$ cat config.mk
export PLATFORM = asap7
export DESIGN_NAME = shared_adder_sched
export DESIGN_NICKNAME = d
export VERILOG_FILES = /design/src/rtl/shared_adder_pkg.sv /design/src/rtl/shared_adder_sched_rr_arbiter.sv /design/src/rtl/shared_adder_sched.sv
export SDC_FILE = /design/constraint.sdc
export NUM_CORES = 1
export LEC_CHECK = 0
export BUFFER_PORTS_ARGS = -buffer_cell BUFx2_ASAP7_75t_R
export CORE_MARGIN = 1.5
export CORE_UTILIZATION = 44
export CORNER = TC
export CTS_CLUSTER_SIZE = 10
export DETAILED_ROUTE_END_ITERATION = 8
export PLACE_DENSITY = 0.78
export SETUP_SLACK_MARGIN = 15.0
export SLEW_MARGIN = 20
export SYNTH_ARGS = -nofsm -noshare
export SYNTH_HDL_FRONTEND = slang
export SYNTH_HIERARCHICAL = 1
export SYNTH_MINIMUM_KEEP_SIZE = 0
export SYNTH_SLANG_ARGS = --single-unit
$ cat constraint.sdc
# times in ps, capacitances in fF
create_clock -name clk -period 320 [get_ports clk]
set_input_delay 16 -clock clk [delete_from_list [all_inputs] [get_ports clk]]
set_output_delay 16 -clock clk [all_outputs]
set_load 5 [all_outputs]
$ cat src/rtl/shared_adder_pkg.sv
// Shared definitions for the shared_adder_sched block.
//   state_t : FSM state encoding for the adder scheduler
//   OP_ADD  : op code for a single add, result = a + b
//   OP_ADD2 : op code for a chained add, result = (a + b) + b
package shared_adder_pkg;

  typedef enum logic [1:0] {
    IDLE  = 2'd0,
    PASS1 = 2'd1,
    PASS2 = 2'd2,
    DONE  = 2'd3
  } state_t;

  localparam logic OP_ADD  = 1'b0;
  localparam logic OP_ADD2 = 1'b1;

  // Number of guard bits on the accumulator. Three operand-sized terms are
  // summed at most, and 3*(2^W-1) always fits in W+2 bits.
  localparam int ACC_GUARD = 2;

endpackage

$ cat src/rtl/shared_adder_sched_rr_arbiter.sv
// Round-robin arbiter, purely combinational.
//   req        : request level per requester
//   last_grant : ID granted most recently; it gets the lowest priority
//   gnt_id     : winning requester ID (0 when nothing is requested)
//   gnt_valid  : at least one request is present
// The search starts at last_grant+1 and ascends with wrap-around.
module rr_arbiter #(
  parameter  int IDW  = 2,
  localparam int NREQ = 1 << IDW
) (
  input  logic [NREQ-1:0] req,
  input  logic [IDW-1:0]  last_grant,
  output logic [IDW-1:0]  gnt_id,
  output logic            gnt_valid
);

  logic [IDW-1:0] idx;

  // Walk the offsets from farthest to nearest so that the nearest requester
  // after last_grant is written last and therefore wins. Offset NREQ wraps to
  // last_grant itself, which is the lowest-priority slot.
  always_comb begin
    gnt_id    = '0;
    gnt_valid = 1'b0;
    idx       = '0;
    for (int k = NREQ; k >= 1; k--) begin
      idx = last_grant + IDW'(k);
      if (req[idx]) begin
        gnt_id    = idx;
        gnt_valid = 1'b1;
      end
    end
  end

endmodule

$ cat src/rtl/shared_adder_sched.sv
// shared_adder_sched: time-shares one adder among NREQ requesters.
//   clk, rst  : clock, synchronous active-high reset
//   req       : per-requester request level
//   op        : per-requester op (OP_ADD: a+b, OP_ADD2: (a+b)+b)
//   a_bus     : packed operand A, requester i at [i*WIDTH +: WIDTH]
//   b_bus     : packed operand B, same packing
//   ack       : one-hot, one-cycle completion pulse
//   res_valid : one-cycle result strobe, coincident with ack
//   res_id    : ID of the completed requester
//   result    : zero-extended sum, holds until the next completion
//   busy      : high whenever the FSM is not in IDLE
//
// Handshake: a requester raises req and holds it (with stable intent) until
// it sees its ack bit. Operands and op are captured only on the grant edge,
// so they may change freely afterwards. A req still high during the ack cycle
// is a fresh request; round-robin then ranks that requester last.
//
// Timing: grant on edge E0, PASS1 during the next cycle, optional PASS2,
// then DONE; ack/res_valid/result are visible in the cycle after DONE, which
// is itself an IDLE cycle and may grant again on the edge ending it.
module shared_adder_sched
  import shared_adder_pkg::*;
#(
  parameter  int WIDTH = 3,
  parameter  int IDW   = 2,
  localparam int NREQ  = 1 << IDW
) (
  input  logic                  clk,
  input  logic                  rst,
  input  logic [NREQ-1:0]       req,
  input  logic [NREQ-1:0]       op,
  input  logic [NREQ*WIDTH-1:0] a_bus,
  input  logic [NREQ*WIDTH-1:0] b_bus,
  output logic [NREQ-1:0]       ack,
  output logic                  res_valid,
  output logic [IDW-1:0]        res_id,
  output logic [WIDTH+1:0]      result,
  output logic                  busy
);

  localparam int AW = WIDTH + ACC_GUARD;

  state_t          state;
  logic [IDW-1:0]  g_r;
  logic [IDW-1:0]  last_grant;
  logic [AW-1:0]   a_r;
  logic [AW-1:0]   b_r;
  logic [AW-1:0]   acc;
  logic            op_r;

  logic [IDW-1:0]  gnt_id;
  logic            gnt_valid;
  logic [WIDTH-1:0] a_sel;
  logic [WIDTH-1:0] b_sel;
  logic            op_sel;

  logic [AW-1:0]   add_lhs;
  logic [AW-1:0]   sum;
  logic [NREQ-1:0] g_onehot;

  rr_arbiter #(.IDW(IDW)) u_arb (
    .req        (req),
    .last_grant (last_grant),
    .gnt_id     (gnt_id),
    .gnt_valid  (gnt_valid)
  );

  // Operand selection for the current arbitration winner.
  assign a_sel  = a_bus[int'(gnt_id)*WIDTH +: WIDTH];
  assign b_sel  = b_bus[int'(gnt_id)*WIDTH +: WIDTH];
  assign op_sel = op[gnt_id];

  // The one shared adder: first pass adds a, second pass re-adds b onto acc.
  assign add_lhs = (state == PASS2) ? acc : a_r;
  assign sum     = add_lhs + b_r;

  always_comb begin
    g_onehot      = '0;
    g_onehot[g_r] = 1'b1;
  end

  assign busy = (state != IDLE);

  always_ff @(posedge clk) begin
    if (rst) begin
      state      <= IDLE;
      g_r        <= '0;
      last_grant <= IDW'(NREQ - 1);
      a_r        <= '0;
      b_r        <= '0;
      acc        <= '0;
      op_r       <= OP_ADD;
      ack        <= '0;
      res_valid  <= 1'b0;
      res_id     <= '0;
      result     <= '0;
    end else begin
      // Completion strobes are single-cycle unless DONE re-asserts them.
      ack       <= '0;
      res_valid <= 1'b0;
      case (state)
        IDLE: begin
          if (gnt_valid) begin
            g_r   <= gnt_id;
            a_r   <= AW'(a_sel);
            b_r   <= AW'(b_sel);
            op_r  <= op_sel;
            state <= PASS1;
          end
        end
        PASS1: begin
          acc   <= sum;
          state <= (op_r == OP_ADD2) ? PASS2 : DONE;
        end
        PASS2: begin
          acc   <= sum;
          state <= DONE;
        end
        DONE: begin
          result     <= acc;
          res_id     <= g_r;
          res_valid  <= 1'b1;
          ack        <= g_onehot;
          last_grant <= g_r;
          state      <= IDLE;
        end
        default: state <= IDLE;
      endcase
    end
  end

endmodule
== Word level (Yosys, flattened, before mapping) ==
Index checks and enable logic that the tools add are counted.
Storage, ports and cells
  register bits: 30
  bits in latches: 0
  RAM bits: 0
  bits in read-only memories: 0
  input port bits: 34
  word-level logic and storage cells: 61
  memories: 0
Cells by class
  add/sub/neg operators: 4
  $mul: 1
  divide/modulo/power cells: 0
  order comparisons: 7
  equal/unequal tests: 4
  shift operators: 2
  multiplexer cells: 25
  bitwise logic cells: 1
  reduce and logical (&&, ||, !) cells: 6
Operators with widths (number)
  $shiftx 12x32->3: 1
  $lt 2x3->1 const B: 6
  $mux 1: 12
  $shiftx 12x5->3: 1
  $bmux 1 s2: 5
  $mux 2: 5
  $pmux 2 s4: 1
  $add 5x3->5: 1
  $mux 5: 1
  $add 2x2->2 const B: 2
  $eq 2x2->1 const B: 2
  $mul 2x2->4 const B: 1
  $reduce_or 2->1: 2
  $add 2x1->2 const B: 1
  $demux 1 s2: 1
  $eq 2x1->1 const B: 1
  $ge 2x1->1 const B: 1
  $logic_not 2->1: 1
  $ne 2x2->1 const B: 1
  $reduce_and 2->1: 1
  $reduce_bool 2->1: 1
  $logic_and 1x1->1: 1
  $not 1->1: 1

== Longest topological paths before layout ==
Gate-level depths: netlist of the first run.
  depth in word-level cells: 8
  mapped depth: 10
  mapped depth without buffers: 9

== Hierarchy ==
The synthesis of the first run kept the hierarchy.
By module, submodules not included
  shared_adder_sched: instances 1, cells an instance 193, area each 23.882 um^2, sequential area each 8.748 um^2
  rr_arbiter: instances 1, cells an instance 16, area each 1.341 um^2, sequential area each 0.000 um^2

== Worst setup path before layout of the first run ==
OpenSTA, ideal clock, no wires.
  path type: reg-to-reg
  from: reg last_grant[1]
  to: reg a_r[2]
  setup time: 20.3 ps
  data arrival time: 290.5 ps
  data required time: 299.7 ps
  setup slack: 9.1 ps
  cell stages (with the launch flop): 11
  buffers on the path: 2
  clock period less this slack: 310.9 ps
  cells stage by stage: DFFHQNx1 > INVx1 > AND2x2 > AO21x1 > AO32x1 > AO21x2 > BUFx12f > BUFx12f > OA211x2 > OR3x1 > NAND2x2
On the way
  cells in the longest elaborated chain, start to end: 8
Ends and longest elaborated chain
  start, declared: line shared_adder_sched.sv:45  | logic [IDW-1:0] last_grant;
  start signal, assigned: line shared_adder_sched.sv:88  | last_grant <= IDW'(NREQ - 1);
  start signal, assigned: line shared_adder_sched.sv:124  | last_grant <= g_r;
  $add 2x2->2 or $bmux 1 s2 (tied branches): line shared_adder_sched_rr_arbiter.sv:27, shared_adder_sched_rr_arbiter.sv:28
  $bmux 1 s2 or $mux 1 (tied branches): line shared_adder_sched_rr_arbiter.sv:28  | if (req[idx]) begin
  $mux 1 (not written as such) or $mux 2 (tied branches): line shared_adder_sched_rr_arbiter.sv:28
  $mux 2 (2 in a row): line shared_adder_sched_rr_arbiter.sv:28
  $mux 2 (*): line shared_adder_sched_rr_arbiter.sv:28
  named net gnt_id[0]: line shared_adder_sched.sv:51  | logic [IDW-1:0] gnt_id;
  $mul 2x2->4 (*): line shared_adder_sched.sv:69  | assign a_sel = a_bus[int'(gnt_id)*WIDTH +: WIDTH];
  $shiftx 12x32->3 (*): line shared_adder_sched.sv:69
  end signal, assigned: line shared_adder_sched.sv:105  | a_r <= AW'(a_sel);
  end, declared: line shared_adder_sched.sv:46  | logic [AW-1:0] a_r;
The timed path passes the listed nets; every way through them passes the cells marked *. The select of a mux whose other input is x is not followed.
A chain may end at the register's enable or synchronous reset.

== Worst setup path in the final report of the first run ==
  from: reg state[1]
  to: reg acc[3]
On the way
  cells in the longest elaborated chain, start to end: 3
Ends and longest elaborated chain
  start, declared: line shared_adder_sched.sv:43  | state_t state;
  start signal, assigned: line shared_adder_sched.sv:113  | state <= (op_r == OP_ADD2) ? PASS2 : DONE;
  $eq 2x2->1: line shared_adder_sched.sv:74, shared_adder_sched.sv:101
  $mux 5: line shared_adder_sched.sv:74  | assign add_lhs = (state == PASS2) ? acc : a_r;
  $add 5x3->5: line shared_adder_sched.sv:75  | assign sum = add_lhs + b_r;
  end signal, assigned: line shared_adder_sched.sv:112  | acc <= sum;
  end signal, assigned: line shared_adder_sched.sv:116  | acc <= sum;
  end, declared: line shared_adder_sched.sv:48  | logic [AW-1:0] acc;
Several ways; a longest one is shown, not always the timed one.

==> results of run 1 <==
==> cell usage in the layout, fill, tap and decap left out, types with 2 or more instances in the layout <==
cell type / netlist / routed
OA22x2: 2 / 2
AO22x2: 5 / 5
AO21x1: 11 / 11
FAx1: 2 / 2
NOR2x1: 3 / 3
BUFx3: 3 / 11
BUFx6f: 2 / 2
OA21x2: 6 / 6
NAND2x2: 8 / 8
OR3x1: 22 / 22
DFFHQNx1: 30 / 30
AOI21x1: 2 / 2
NAND2x1: 21 / 21
INVx2: 2 / 6
BUFx2: 1 / 53
OAI22x1: 2 / 2
AND3x1: 5 / 5
OA211x2: 21 / 21
AND2x2: 3 / 3
BUFx4f: 0 / 2
INVx1: 45 / 41
==> registers in the layout, indices dropped and copies added (netlist names) <==
| register | flops |
|---|---|
| result | 5 |
| op_r | 1 |
| a_r | 3 |
| res_id | 2 |
| b_r | 3 |
| last_grant | 2 |
| res_valid | 1 |
| acc | 5 |
| g_r | 2 |
| state | 2 |
| ack | 4 |
==> synthesized netlist by cell type (2+ instances only) <==
cell type  number
OA22x2          2
FAx1            2
AND3x1          5
NAND2x1        21
BUFx6f          2
DFFHQNx1       30
NAND2x2         8
BUFx3           3
INVx2           2
OAI22x1         2
AOI21x1         2
OR3x1          22
OA21x2          6
AO21x1         11
INVx1          45
BUFx12f         2
OA211x2        21
AO22x2          5
AND2x2          3
NOR2x1          3
==> power by group <==
group	internal [mW]	switching, mW
combinational	0.0571	0.0553
sequential	0.130	0.0111
clock	0.0375	0.0369
==> worst max-delay path: stages, from the launching register on <==
cell and delay (ps):
DFFHQNx1 69, INVx2 20, AND3x1 21, AO21x1 28, FAx1 26, INVx1 24, FAx1 40, AO21x1 30
NAND2x1 8, OA211x2 34
==> metrics by stage <==
step | std cells | util, % | hold WS, ps | cell area, um2
floorplan | 209 | - | 39.9 | 25.2
global route | 323 | 56.8 | 6.46 | 31.1
finish | 323 | 56.8 | 6.11 | 31.1
CTS | 318 | 55.9 | 6.23 | 30.6
detailed placement | 307 | 54.0 | 48.2 | 29.6
global placement | 307 | 54.0 | 46.9 | 29.6
==> cells by family after synthesis <==
group / Yosys count
adder cells (fa/ha/maj): 3
flip-flops: 30
XOR/XNOR: 1
AND/OR/NAND/NOR: 64
buffers and inverters: 57
AO/OA/AOI/OAI: 54
==> repair_timing <==
item | in CTS | in global routing
resized for setup | 0 | 4
setup buffers | 2 | 5
endpoints found under the setup margin | 1 | 8
hold buffers | 1 | 0
cloned | 0 | 0
endpoints found under the hold margin | 2 | 0
pin swaps | 0 | 3
==> metal layers <==
| metal | up-vias | share of wire, % | GRT usage (%) |
|---|---|---|---|
| M1 | 802 | - | - |
| M3 | 90 | 42 | 8.22 |
| M7 | - | 0 | 0 |
| M2 | 925 | 42 | 10.6 |
| M4 | 15 | 13 | 3.52 |
| M6 | 0 | 0 | 0 |
| M5 | 0 | 2.9 | 2.03 |
==> worst max path at each step <==
stage                                          start  slack [ps]  cells after the start                  end
after floorplan           last_grant[1]$_SDFFE_PP1P_          16                     10  b_r[2]$_SDFFE_PP0P_
after global placement         state[1]$_SDFFE_PP0P_          21                      9  acc[3]$_SDFFE_PP0P_
after detailed placement       state[1]$_SDFFE_PP0P_          17                      9  acc[3]$_SDFFE_PP0P_
after CTS                      state[1]$_SDFFE_PP0P_          16                      9  acc[3]$_SDFFE_PP0P_
after global routing           state[1]$_SDFFE_PP0P_           6                      9  acc[3]$_SDFFE_PP0P_
final                          state[1]$_SDFFE_PP0P_          15                      9  acc[3]$_SDFFE_PP0P_
==> area by class of cell <==
cell class                      count  area share, %
Clock buffer                        8           2.44
Inverter                           48           7.18
Multi-Input combinational cell    122           41.7
Sequential cell                    30           28.1
Tap cell                           54           5.07
Timing Repair Buffer               61           15.4
==> summary.txt, run 1 <==
Run status
  – Status: finished clean

Routing
  – Via count: between 1500 and 2000
  – Wl on M2: 186 um
  – DRC: 0
  – M4 wire len: 58 um
  – Drt via density: 5.67
  – Wire length per cell: between 1 and 1.5 um
  – DR iter-0 viols: 41
  – Final ANT Viol Nets: 0
  – First-pass iteration count of the detailed router: 3
  – WL M3: 187 um
  – WL final: 444 um

Timing
  – RSZ-0062 raised after global routing: true
  – Final period util: 95.3%
  – Final Hold Fails: 0
  – Final worst slack: 15.2 ps
  – Tightest Pin Transition: 72.4 ps
  – F_max: about 3300 MHz
  – Clk_skew: ~4.2 ps
  – # setup viols final: 0
  – Min cycle time layout: 305 ps
  – Final TNS setup: 0 ps
  – Max Slew Vio Count: 0
  – Rel. slew slack: 77.4%

Setup path
  – Worst Reg2Reg Path Length in Cells: 9
  – Flop2flop setup slack: 15 ps
  – Critical path arrival: 352 ps
  – R2R Path End: acc[3]$_SDFFE_PP0P_
  – Max FO, Critical Path: 5
  – Worst EP required: 367 ps
  – CP Capture Type: register
  – Reg2Reg Launch Point: state[1]$_SDFFE_PP0P_
  – Critical path type: register to register
  – Crit start category: register

Run
  – Max Cap Viol: 0

Logic synthesis
  – Synth Instances: 209
  – Syn. warnings: 33
  – Area contributors post-synth: DFFHQNx1, OA211x2, INVx1
  – Synth Area per Inst: between 0.1 and 0.15 um2
  – Area share of and/or/nand/nor cells after synthesis: 24.2%
  – Post-synthesis adder-cell area fraction: 2.14%
  – Synth Register Bits: 30
  – Syn Nets: 245
  – Netlist cell types: 32
  – Post-Syn Area: 25.2 um2
  – Seq/Total Area, Yosys: 34.7%
  – Compound-Gate Fraction of Synth Area: between 20% and 30%
  – Share of the synthesized area in the top cell type: 34.7%
  – Post-synth ARST share: 0%
  – Main flop type after synthesis: DFFHQNx1
  – Largest family of logic cells by synthesized area: compound AO/OA/AOI/OAI gates
  – Xor/xnor share of the synthesized area: 0.636%
  – Post-synth top area cell: DFFHQNx1

Final layout
  – Share of cells above drive strength 1: 46.5%
  – Ant. Diodes: 0
  – Nets: 304
  – # fillers: 287
  – Area Overhead vs Synth: 23.2%
  – Seq. cell area: 8.75 um2
  – Multi-input gate area: between 10 and 15 um2

Clocking
  – Later-pin clock latency in the skew report: approximately 50 ps
  – Worst-path clk slew: roughly 29 ps
  – CTS sink count: 30
  – Max Buffers Root-to-Sink: 2
  – H-tree depth: 2
  – CTS Root Cell: BUFx2
  – TritonCTS clock tree: built
  – CTS Buf Count: 5

GRT
  – Global-route wire length before repair: 719 um
  – All-layer global routing usage: 4.92%
  – Vias in the first global route: 1678
  – Pin count of the biggest net entering global routing: 18
  – GR Overflow Total: 0

Hold path
  – Hold Crit Class: input pin to register
  – Worst Hold Depth: 3
  – Hold Startpoint: rst
  – Min-Delay Endpoint: acc[4]$_SDFFE_PP0P_

Die
  – # rows: 27
  – Full die area: approximately 110 um2
  – Die W: around 11 um
  – CORE AREA: 54.7 um2
  – Die H: between 10 and 15 um
  – Io pins: 47
  – Starting Density: 46.1%

Power
  – Design Power: 0.328 mW
  – Max VDD drop: ~2.1 mV
  – Leakage power: 26.9 nW
  – Power density of the placed cells: between 10000 and 15000 nW/um2

Placement
  – Port buffer count: 46
  – Hpwl dp: 358 um
  – Gp weighted congestion: 0.494
  – Post-place setup slack: 16.8 ps
(Power assumes the default switching activity.)
==> inputs of run 2 (changes only) <==
--- a/config.mk
+++ b/config.mk
@@ -11,11 +11,10 @@
 export CORNER = TC
 export CTS_CLUSTER_SIZE = 10
 export DETAILED_ROUTE_END_ITERATION = 8
+export HOLD_SLACK_MARGIN = 2.0
 export PLACE_DENSITY = 0.78
 export SETUP_SLACK_MARGIN = 15.0
 export SLEW_MARGIN = 20
 export SYNTH_ARGS = -nofsm -noshare
 export SYNTH_HDL_FRONTEND = slang
-export SYNTH_HIERARCHICAL = 1
-export SYNTH_MINIMUM_KEEP_SIZE = 0
 export SYNTH_SLANG_ARGS = --single-unit
==> constraint.sdc (replaced) <==
# times in ps, capacitances in fF
create_clock -name clk -period 320 [get_ports clk]
set_input_delay 16 -clock clk [delete_from_list [all_inputs] [get_ports clk]]
set_output_delay 16 -clock clk [all_outputs]
set_load 10 [all_outputs]
==> run 2 against run 1 <==
Compared with the run above:
- the flow now finishes with violations (setup timing)
- core utilization increased by 0.063 points
- via count shrank 2.5%
- count of clock-buffer cells in the layout did not move
- first-iteration DRC count decreased by 15%
- non-clock buffer count decreased by 2
- synthesized area down 2.7%
- sequential cell count did not move
- combinational power grew 19%
- register-to-register slack got worse by 25 ps
- die area is 2.0% lower
- synthesized cell count decreased by 4.3%
- critical endpoint unchanged
- critical path type unchanged
- clock skew grew 0.82 ps
==> summary.txt, run 2 <==
Run status
  – Status: complete, but fails checks
  – Failing checks: setup timing

Setup path
  – Critical path type: register to register
  – Slowest library cell on the worst path: DFFHQNx1
  – Crit path top cell by count: OA211x2
  – Worst EP required: 367 ps (about the same)
  – CP max stage delay: 61 ps (-8 ps)
  – R2R Path End: acc[3]$_SDFFE_PP0P_
  – Crit start category: register
  – Worst Reg2Reg Path Length in Cells: 11 (+2)
  – Max FO, Critical Path: 3 (-2)
  – Reg2Reg Launch Point: state[1]$_SDFFE_PP0P_
  – Crit-path cells: INVx2 -> NAND2x2 -> NAND2x1 -> OA211x2 -> FAx1 -> INVx1 -> FAx1 -> OR3x1 -> OA211x2 -> AO21x1 -> OA211x2
  – Critical path arrival: 377 ps (+25 ps)
  – CP Capture Type: register
  – Flop2flop setup slack: -10 ps (-25 ps)

Timing
  – F_max: 3030 MHz (-7.6%)
  – Final Hold Fails: 0 (unchanged)
  – Rel. slew slack: 76.1% (-1.3 points)
  – Min cycle time layout: 330 ps (+25.1 ps)
  – RSZ-0062 raised after global routing: true
  – Clk_skew: 5.04 ps (+0.819 ps)
  – # setup viols final: 1 (+1)
  – Final period util: 103% (+7.8 points)
  – Max Slew Vio Count: 0 (unchanged)
  – Final worst slack: -9.88 ps (-25.1 ps)
  – Tightest Pin Transition: 76.6 ps (+4.15 ps)

Die
  – Full die area: 110 um2 (-2.0%)
  – Starting Density: 45.2% (-0.93 points)
  – CORE AREA: 54.3 um2 (-0.72%)
  – Die H: 10.5 um (-0.98%)
  – Die W: 10.5 um (-0.98%)
  – # rows: 27 (unchanged)
  – Io pins: 47 (unchanged)

Final layout
  – Largest regs: acc: 5 flops, result: 5 flops, ack: 4 flops
  – Seq. cell area: 8.75 um2 (unchanged)
  – Area Overhead vs Synth: 25.9%
  – Share of cells above drive strength 1: 46.3% (-0.16 points)
  – Multi-input gate area: 13.4 um2 (+3.4%)
  – Nets: 292 (-3.9%)
  – Commonest non-fill, non-tap cell in the layout: BUFx2
  – Most frequent cells in the layout: BUFx2, INVx1, DFFHQNx1
  – Ant. Diodes: 0 (unchanged)
  – Finished Cell Area: 30.9 um2 (-0.61%)
  – # fillers: 291 (+1.4%)

Placement
  – Gp weighted congestion: 0.495 (+0.10%)
  – Port buffer count: 46 (unchanged)
  – Hpwl dp: 373 um (+4.1%)
  – Post-place setup slack: -12.0 ps (-28.8 ps)
  – Area after DPL: 29.7 um2 (+0.39%)

Clocking
  – H-tree depth: 2 (unchanged)
  – CTS sink count: 30 (unchanged)
  – Post-CTS setup buffer count: 0 (-2)
  – CTS Buf Count: 5 (unchanged)
  – TritonCTS clock tree: built
  – Later-pin clock latency in the skew report: 52 ps (+2 ps)
  – Max Buffers Root-to-Sink: 2 (unchanged)
  – CTS Root Cell: BUFx2
  – Worst-path clk slew: 30 ps (+2 ps)

Logic synthesis
  – Post-synth top area cell: DFFHQNx1
  – Seq/Total Area, Yosys: 35.7% (+0.97 points)
  – Area contributors post-synth: DFFHQNx1, OA211x2, AND2x2
  – Commonest cells post-synth: INVx1, DFFHQNx1, AND2x2, OA211x2, NAND2x1
  – Main flop type after synthesis: DFFHQNx1
  – Post-synth ARST share: 0% (unchanged)
  – Share of the synthesized area in the top cell type: 35.7% (+0.97 points)
  – Syn Nets: 236 (-3.7%)
  – Netlist cell types: 27 (-16%)
  – Synth Register Bits: 30 (unchanged)
  – Post-Syn Area: 24.5 um2 (-2.7%)
  – Synth Instances: 200 (-4.3%)
  – Syn. warnings: 1 (-97%)
  – Synth Area per Inst: 0.123 um2 (+1.7%)
  – Count leader, synth: INVx1

Routing
  – DR iter-0 viols: 35 (-15%)
  – Drt via density: 5.74 (+1.3%)
  – Wire length per cell: 1.43 um (+4.1%)
  – First-pass iteration count of the detailed router: 4 (+1)
  – DRC: 0 (unchanged)
  – WL final: 445 um (+0.23%)
  – Final ANT Viol Nets: 0 (unchanged)
  – Via count: 1786 (-2.5%)

Power
  – Max VDD drop: 3.12 mV (+50%)
  – Leakage power: 26.8 nW (-0.46%)
  – Power density of the placed cells: 12400 nW/um2 (+18%)

Hold path
  – Hold Crit Class: input pin to register
  – Worst Hold Depth: 3 (unchanged)
  – Min-Delay Endpoint: op_r$_SDFFE_PP0P_
  – Hold Startpoint: op[1]

GRT
  – Vias in the first global route: 1688 (+0.60%)
  – Global-route wire length before repair: 735 um (+2.2%)
  – GR Overflow Total: 0 (unchanged)
  – All-layer global routing usage: 5.09% (+0.17 points)
  – Pin count of the biggest net entering global routing: 15 (-3)

Run
  – Max Cap Viol: 0 (unchanged)
[run 2: cell types whose count changed after synthesis, moves of 4 or more]
cell     before  now
OA211x2      21   16
AND2x2        3   17
AOI21x1       2    6
NAND2x2       8    0
INVx1        45   34
NOR2x1        3   10
OR3x1        22   10
AO22x2        5    0
NAND2x1      21   14
BUFx2         1    7
AO22x1        1    5
[run 2: stage by stage]
stage / cells / total power [mW] / TNS, ps / utilization, % / hold slack (ps)
6_report: 311 / 0.383 / -9.88 / 56.9 / 7.51
5_1_grt: 311 / 0.395 / -18.7 / 56.9 / 3.44
4_1_cts: 311 / 0.385 / -10.7 / 56.9 / 5.72
3_5_place_dp: 302 / 0.283 / -12.0 / 54.6 / 53.5
3_3_place_gp: 302 / 0.281 / -3.09 / 54.6 / 52.5
2_1_floorplan: 200 / 0.260 / -26.2 / - / 36.8
[run 2: how the worst max path moves through the flow]
stage | to | slack (ps) | start
after CTS | acc[3]$_SDFFE_PP0P_ | -11 | state[1]$_SDFFE_PP0P_
after global routing | acc[3]$_SDFFE_PP0P_ | -19 | state[1]$_SDFFE_PP0P_
after global placement | acc[3]$_SDFFE_PP0P_ | -3 | state[1]$_SDFFE_PP0P_
after floorplan | acc[3]$_SDFFE_PP0P_ | -26 | state[0]$_SDFFE_PP0P_
after detailed placement | acc[3]$_SDFFE_PP0P_ | -12 | state[1]$_SDFFE_PP0P_
final | acc[3]$_SDFFE_PP0P_ | -10 | state[1]$_SDFFE_PP0P_
[run 2: layout make-up]
class	count	share of cell area, %
multi-input cells	126	43.4
flip-flops and latches	30	28.3
repair buffers	59	14.7
well taps	54	5.10
inverters	34	4.86
clock buffers	8	3.63
[run 2: cell families (layout without fill, tap and decap cells)]
logic type	after synthesis	after routing	synth area share, %
AND/OR/NAND/NOR	66	66	24.5
AO/OA/AOI/OAI	55	55	26.4
buffers and inverters	44	101	9.92
flip-flops	30	30	35.7
adder cells (fa/ha/maj)	3	3	2.20
XOR/XNOR	2	2	1.31
[run 2: layer usage]
layer / track usage [%] / routed length (um)
M7: 0 / 0
M4: 3.10 / 51
M5: 2.15 / 17
M2: 11.0 / 184
M6: 0 / 0
M3: 8.89 / 191
[run 2: what timing repair did]
item / in CTS / in global routing
pin swaps: 1 / 0
gates resized for setup: 1 / 0
hold buffers: 1 / 0
gates cloned: 0 / 0
setup endpoints to repair: 1 / 1
hold endpoints to repair: 3 / 0
[run 2: critical path, delay by kind of cell (launching register included)]
kind / cells / cell delay, ps
simple gates: 3 / 58
buf+inv: 2 / 38
compound gates: 4 / 124
fa+ha+maj: 2 / 45
flops: 1 / 61
[run 2: where the power goes]
| part | internal, mW | leakage [nW] | switching, mW | total [mW] |
|---|---|---|---|---|
| combinational | 0.0653 | 18.6 | 0.0673 | 0.133 |
| sequential | 0.133 | 6.67 | 0.0123 | 0.145 |
| clock | 0.0654 | 1.50 | 0.0402 | 0.106 |
==> inputs of run 3 (changes only) <==
==> constraint.sdc (replaced) <==
# times in ps, capacitances in fF
create_clock -name clk -period 290 [get_ports clk]
set_input_delay 14.5 -clock clk [delete_from_list [all_inputs] [get_ports clk]]
set_output_delay 14.5 -clock clk [all_outputs]
set_load 10 [all_outputs]
==> run 3 against run 2 <==
Compared with the run above:
- the run still ends with setup timing unresolved
- final area increased by 0.66%
- sequential share of layout area decreased by 0.19 points
- worst hold slack improved by 1.8 ps
- sequential power increased by 9%
- via count up 3.2%
- power shrank 1.3%
- critical path depth did not move
- first-iteration DRC count decreased by 37%
- final cell count rose by 2.3%
- global-route usage rose by 0.21 points
- routed wire length is 3.4% higher
==> summary.txt, run 3 (same netlist as run 2, synthesis figures left out) <==
Setup path
  – CP bufs+invs: 2 (unchanged)
  – Largest delay share family, worst path: compound AO/OA/AOI/OAI gates
  – CP Capture Type: register
  – Critical path type: register to register
  – Slowest library cell on the worst path: DFFHQNx1
  – Crit path top cell by count: OA211x2
  – CP max stage delay: 60 ps (about the same)
  – Crit-path cells: INVx2 -> NAND2x2 -> NAND2x1 -> OA211x2 -> FAx1 -> INVx1 -> FAx1 -> OR3x1 -> OA211x2 -> AO21x1 -> OA211x2
  – Worst EP required: 334 ps (-33 ps)
  – Crit start category: register
  – Critical path arrival: 375 ps (-2 ps)
  – Max FO, Critical Path: 3 (unchanged)

GRT
  – Pin count of the biggest net entering global routing: 15 (unchanged)
  – Vias in the first global route: 1734 (+2.7%)
  – GR Overflow Total: 0 (unchanged)
  – Global-route wire length before repair: 756 um (+2.9%)
  – All-layer global routing usage: 5.30% (+0.21 points)

Final layout
  – Share of cells above drive strength 1: 47.7% (+1.4 points)
  – Commonest non-fill, non-tap cell in the layout: BUFx2
  – Most frequent cells in the layout: BUFx2, INVx1, DFFHQNx1
  – Area Overhead vs Synth: 26.7%
  – Nets: 301 (+3.1%)
  – Ant. Diodes: 0 (unchanged)
  – Largest regs: acc: 5 flops, result: 5 flops, ack: 4 flops
  – Final design utilization: 57.2% (+0.38 points)

Routing
  – Final ANT Viol Nets: 0 (unchanged)
  – WL M3: 193 um (+1.0%)
  – DRC: 0 (unchanged)
  – First-pass iteration count of the detailed router: 2 (-2)
  – Top routing layer used: M5
  – Via count: 1843 (+3.2%)
  – Drt via density: 5.80 (+0.92%)
  – Wire length per cell: 1.45 um (+1.1%)
  – DR iter-0 viols: 22 (-37%)
  – Wl on M2: 188 um (+2.2%)
  – WL final: 460 um (+3.4%)
  – M4 wire len: 57 um (+12%)

Timing
  – Clk_skew: 3.97 ps (-1.07 ps)
  – Max Slew Vio Count: 0 (unchanged)
  – RSZ-0062 raised after global routing: true
  – # setup viols final: 2 (+1)
  – Rel. slew slack: 75.5% (-0.59 points)
  – Final worst slack: -40.5 ps (-30.6 ps)
  – Hold_ws: 9.31 ps (+1.80 ps)
  – F_max: 3030 MHz (-0.19%)
  – Final period util: 114% (+11 points)
  – Tightest Pin Transition: 78.5 ps (+1.90 ps)
  – Min cycle time layout: 331 ps (+0.630 ps)
  – Final Hold Fails: 0 (unchanged)
  – Final TNS setup: -45.1 ps (-35.2 ps)

Placement
  – Hpwl dp: 383 um (+2.7%)
  – Port buffer count: 46 (unchanged)
  – Post-place setup slack: -43.9 ps (-31.8 ps)
  – Gp weighted congestion: 0.498 (+0.59%)

Die
  – Starting Density: 45.2% (unchanged)
  – CORE AREA: 54.3 um2 (unchanged)
  – # rows: 27 (unchanged)
  – Die H: 10.5 um (unchanged)
  – Full die area: 110 um2 (unchanged)
  – Io pins: 47 (unchanged)
  – Die W: 10.5 um (unchanged)

Run status
  – Failing checks: setup timing
  – Status: complete, but fails checks

Power
  – Leakage power: 27.1 nW (+1.3%)
  – Design Power: 0.378 mW (-1.3%)
  – Max VDD drop: 2.74 mV (-12%)
  – Power density of the placed cells: 12200 nW/um2 (-2.0%)

Clocking
  – CTS sink count: 30 (unchanged)
  – Worst-path clk slew: 26 ps (-4 ps)
  – CTS Buf Count: 5 (unchanged)
  – H-tree depth: 2 (unchanged)
  – Later-pin clock latency in the skew report: 49 ps (-3 ps)
  – CTS Root Cell: BUFx2
  – TritonCTS clock tree: built
  – Max Buffers Root-to-Sink: 2 (unchanged)

Hold path
  – Hold Crit Class: input pin to register

Run
  – Max Cap Viol: 0 (unchanged)
[run 3: power breakdown]
group	switching (mW)	internal, mW
registers	0.0118	0.147
logic	0.0788	0.0806
clock network	0.0365	0.0239
[run 3: metrics by stage]
step           cells  cell area [um2]
6_report         318             31.1
5_1_grt          318             31.1
4_1_cts          317             31.0
3_5_place_dp     305             29.9
3_3_place_gp     305             29.9
2_1_floorplan    200             24.7
[run 3: cell type report]
type                            instances  area [um2]
Fill cell                             297        23.2
Multi-Input combinational cell        126        13.4
Sequential cell                        30        8.75
Timing Repair Buffer                   68        5.38
Tap cell                               54        1.57
Inverter                               34        1.50
Clock buffer                            6       0.481
[run 3: layer usage]
layer  up-vias  global-route usage (%)
M5           0                    2.64
M3          98                    9.31
M7           -                       0
M1         793                       -
M6           0                       0
M4          16                    3.43
M2         936                    10.8
[run 3: worst min-delay path: stages]
cell and delay, ps:
BUFx2 15, AO21x1 20, AO221x1 25
[run 3: worst paths after layout]
path / cells after the start / end / slack, ps / from
worst max-delay path: 11 / acc[3]$_SDFFE_PP0P_ / -41 / state[1]$_SDFFE_PP0P_
worst min-delay path: 3 / op_r$_SDFFE_PP0P_ / 9 / op[1]
worst max register to register: 11 / acc[3]$_SDFFE_PP0P_ / -41 / state[1]$_SDFFE_PP0P_
worst min register to register: 1 / result[1]$_SDFFE_PP0P_ / 52 / result[1]$_SDFFE_PP0P_
[run 3: repair_timing]
action | 4_1_cts | 5_1_grt
setup endpoints to repair | 7 | 6
gates resized for setup | 1 | 2
pin swaps | 8 | 3
hold buffers | 1 | 0
endpoints found under the hold margin | 1 | 0
setup buffers | 6 | 1
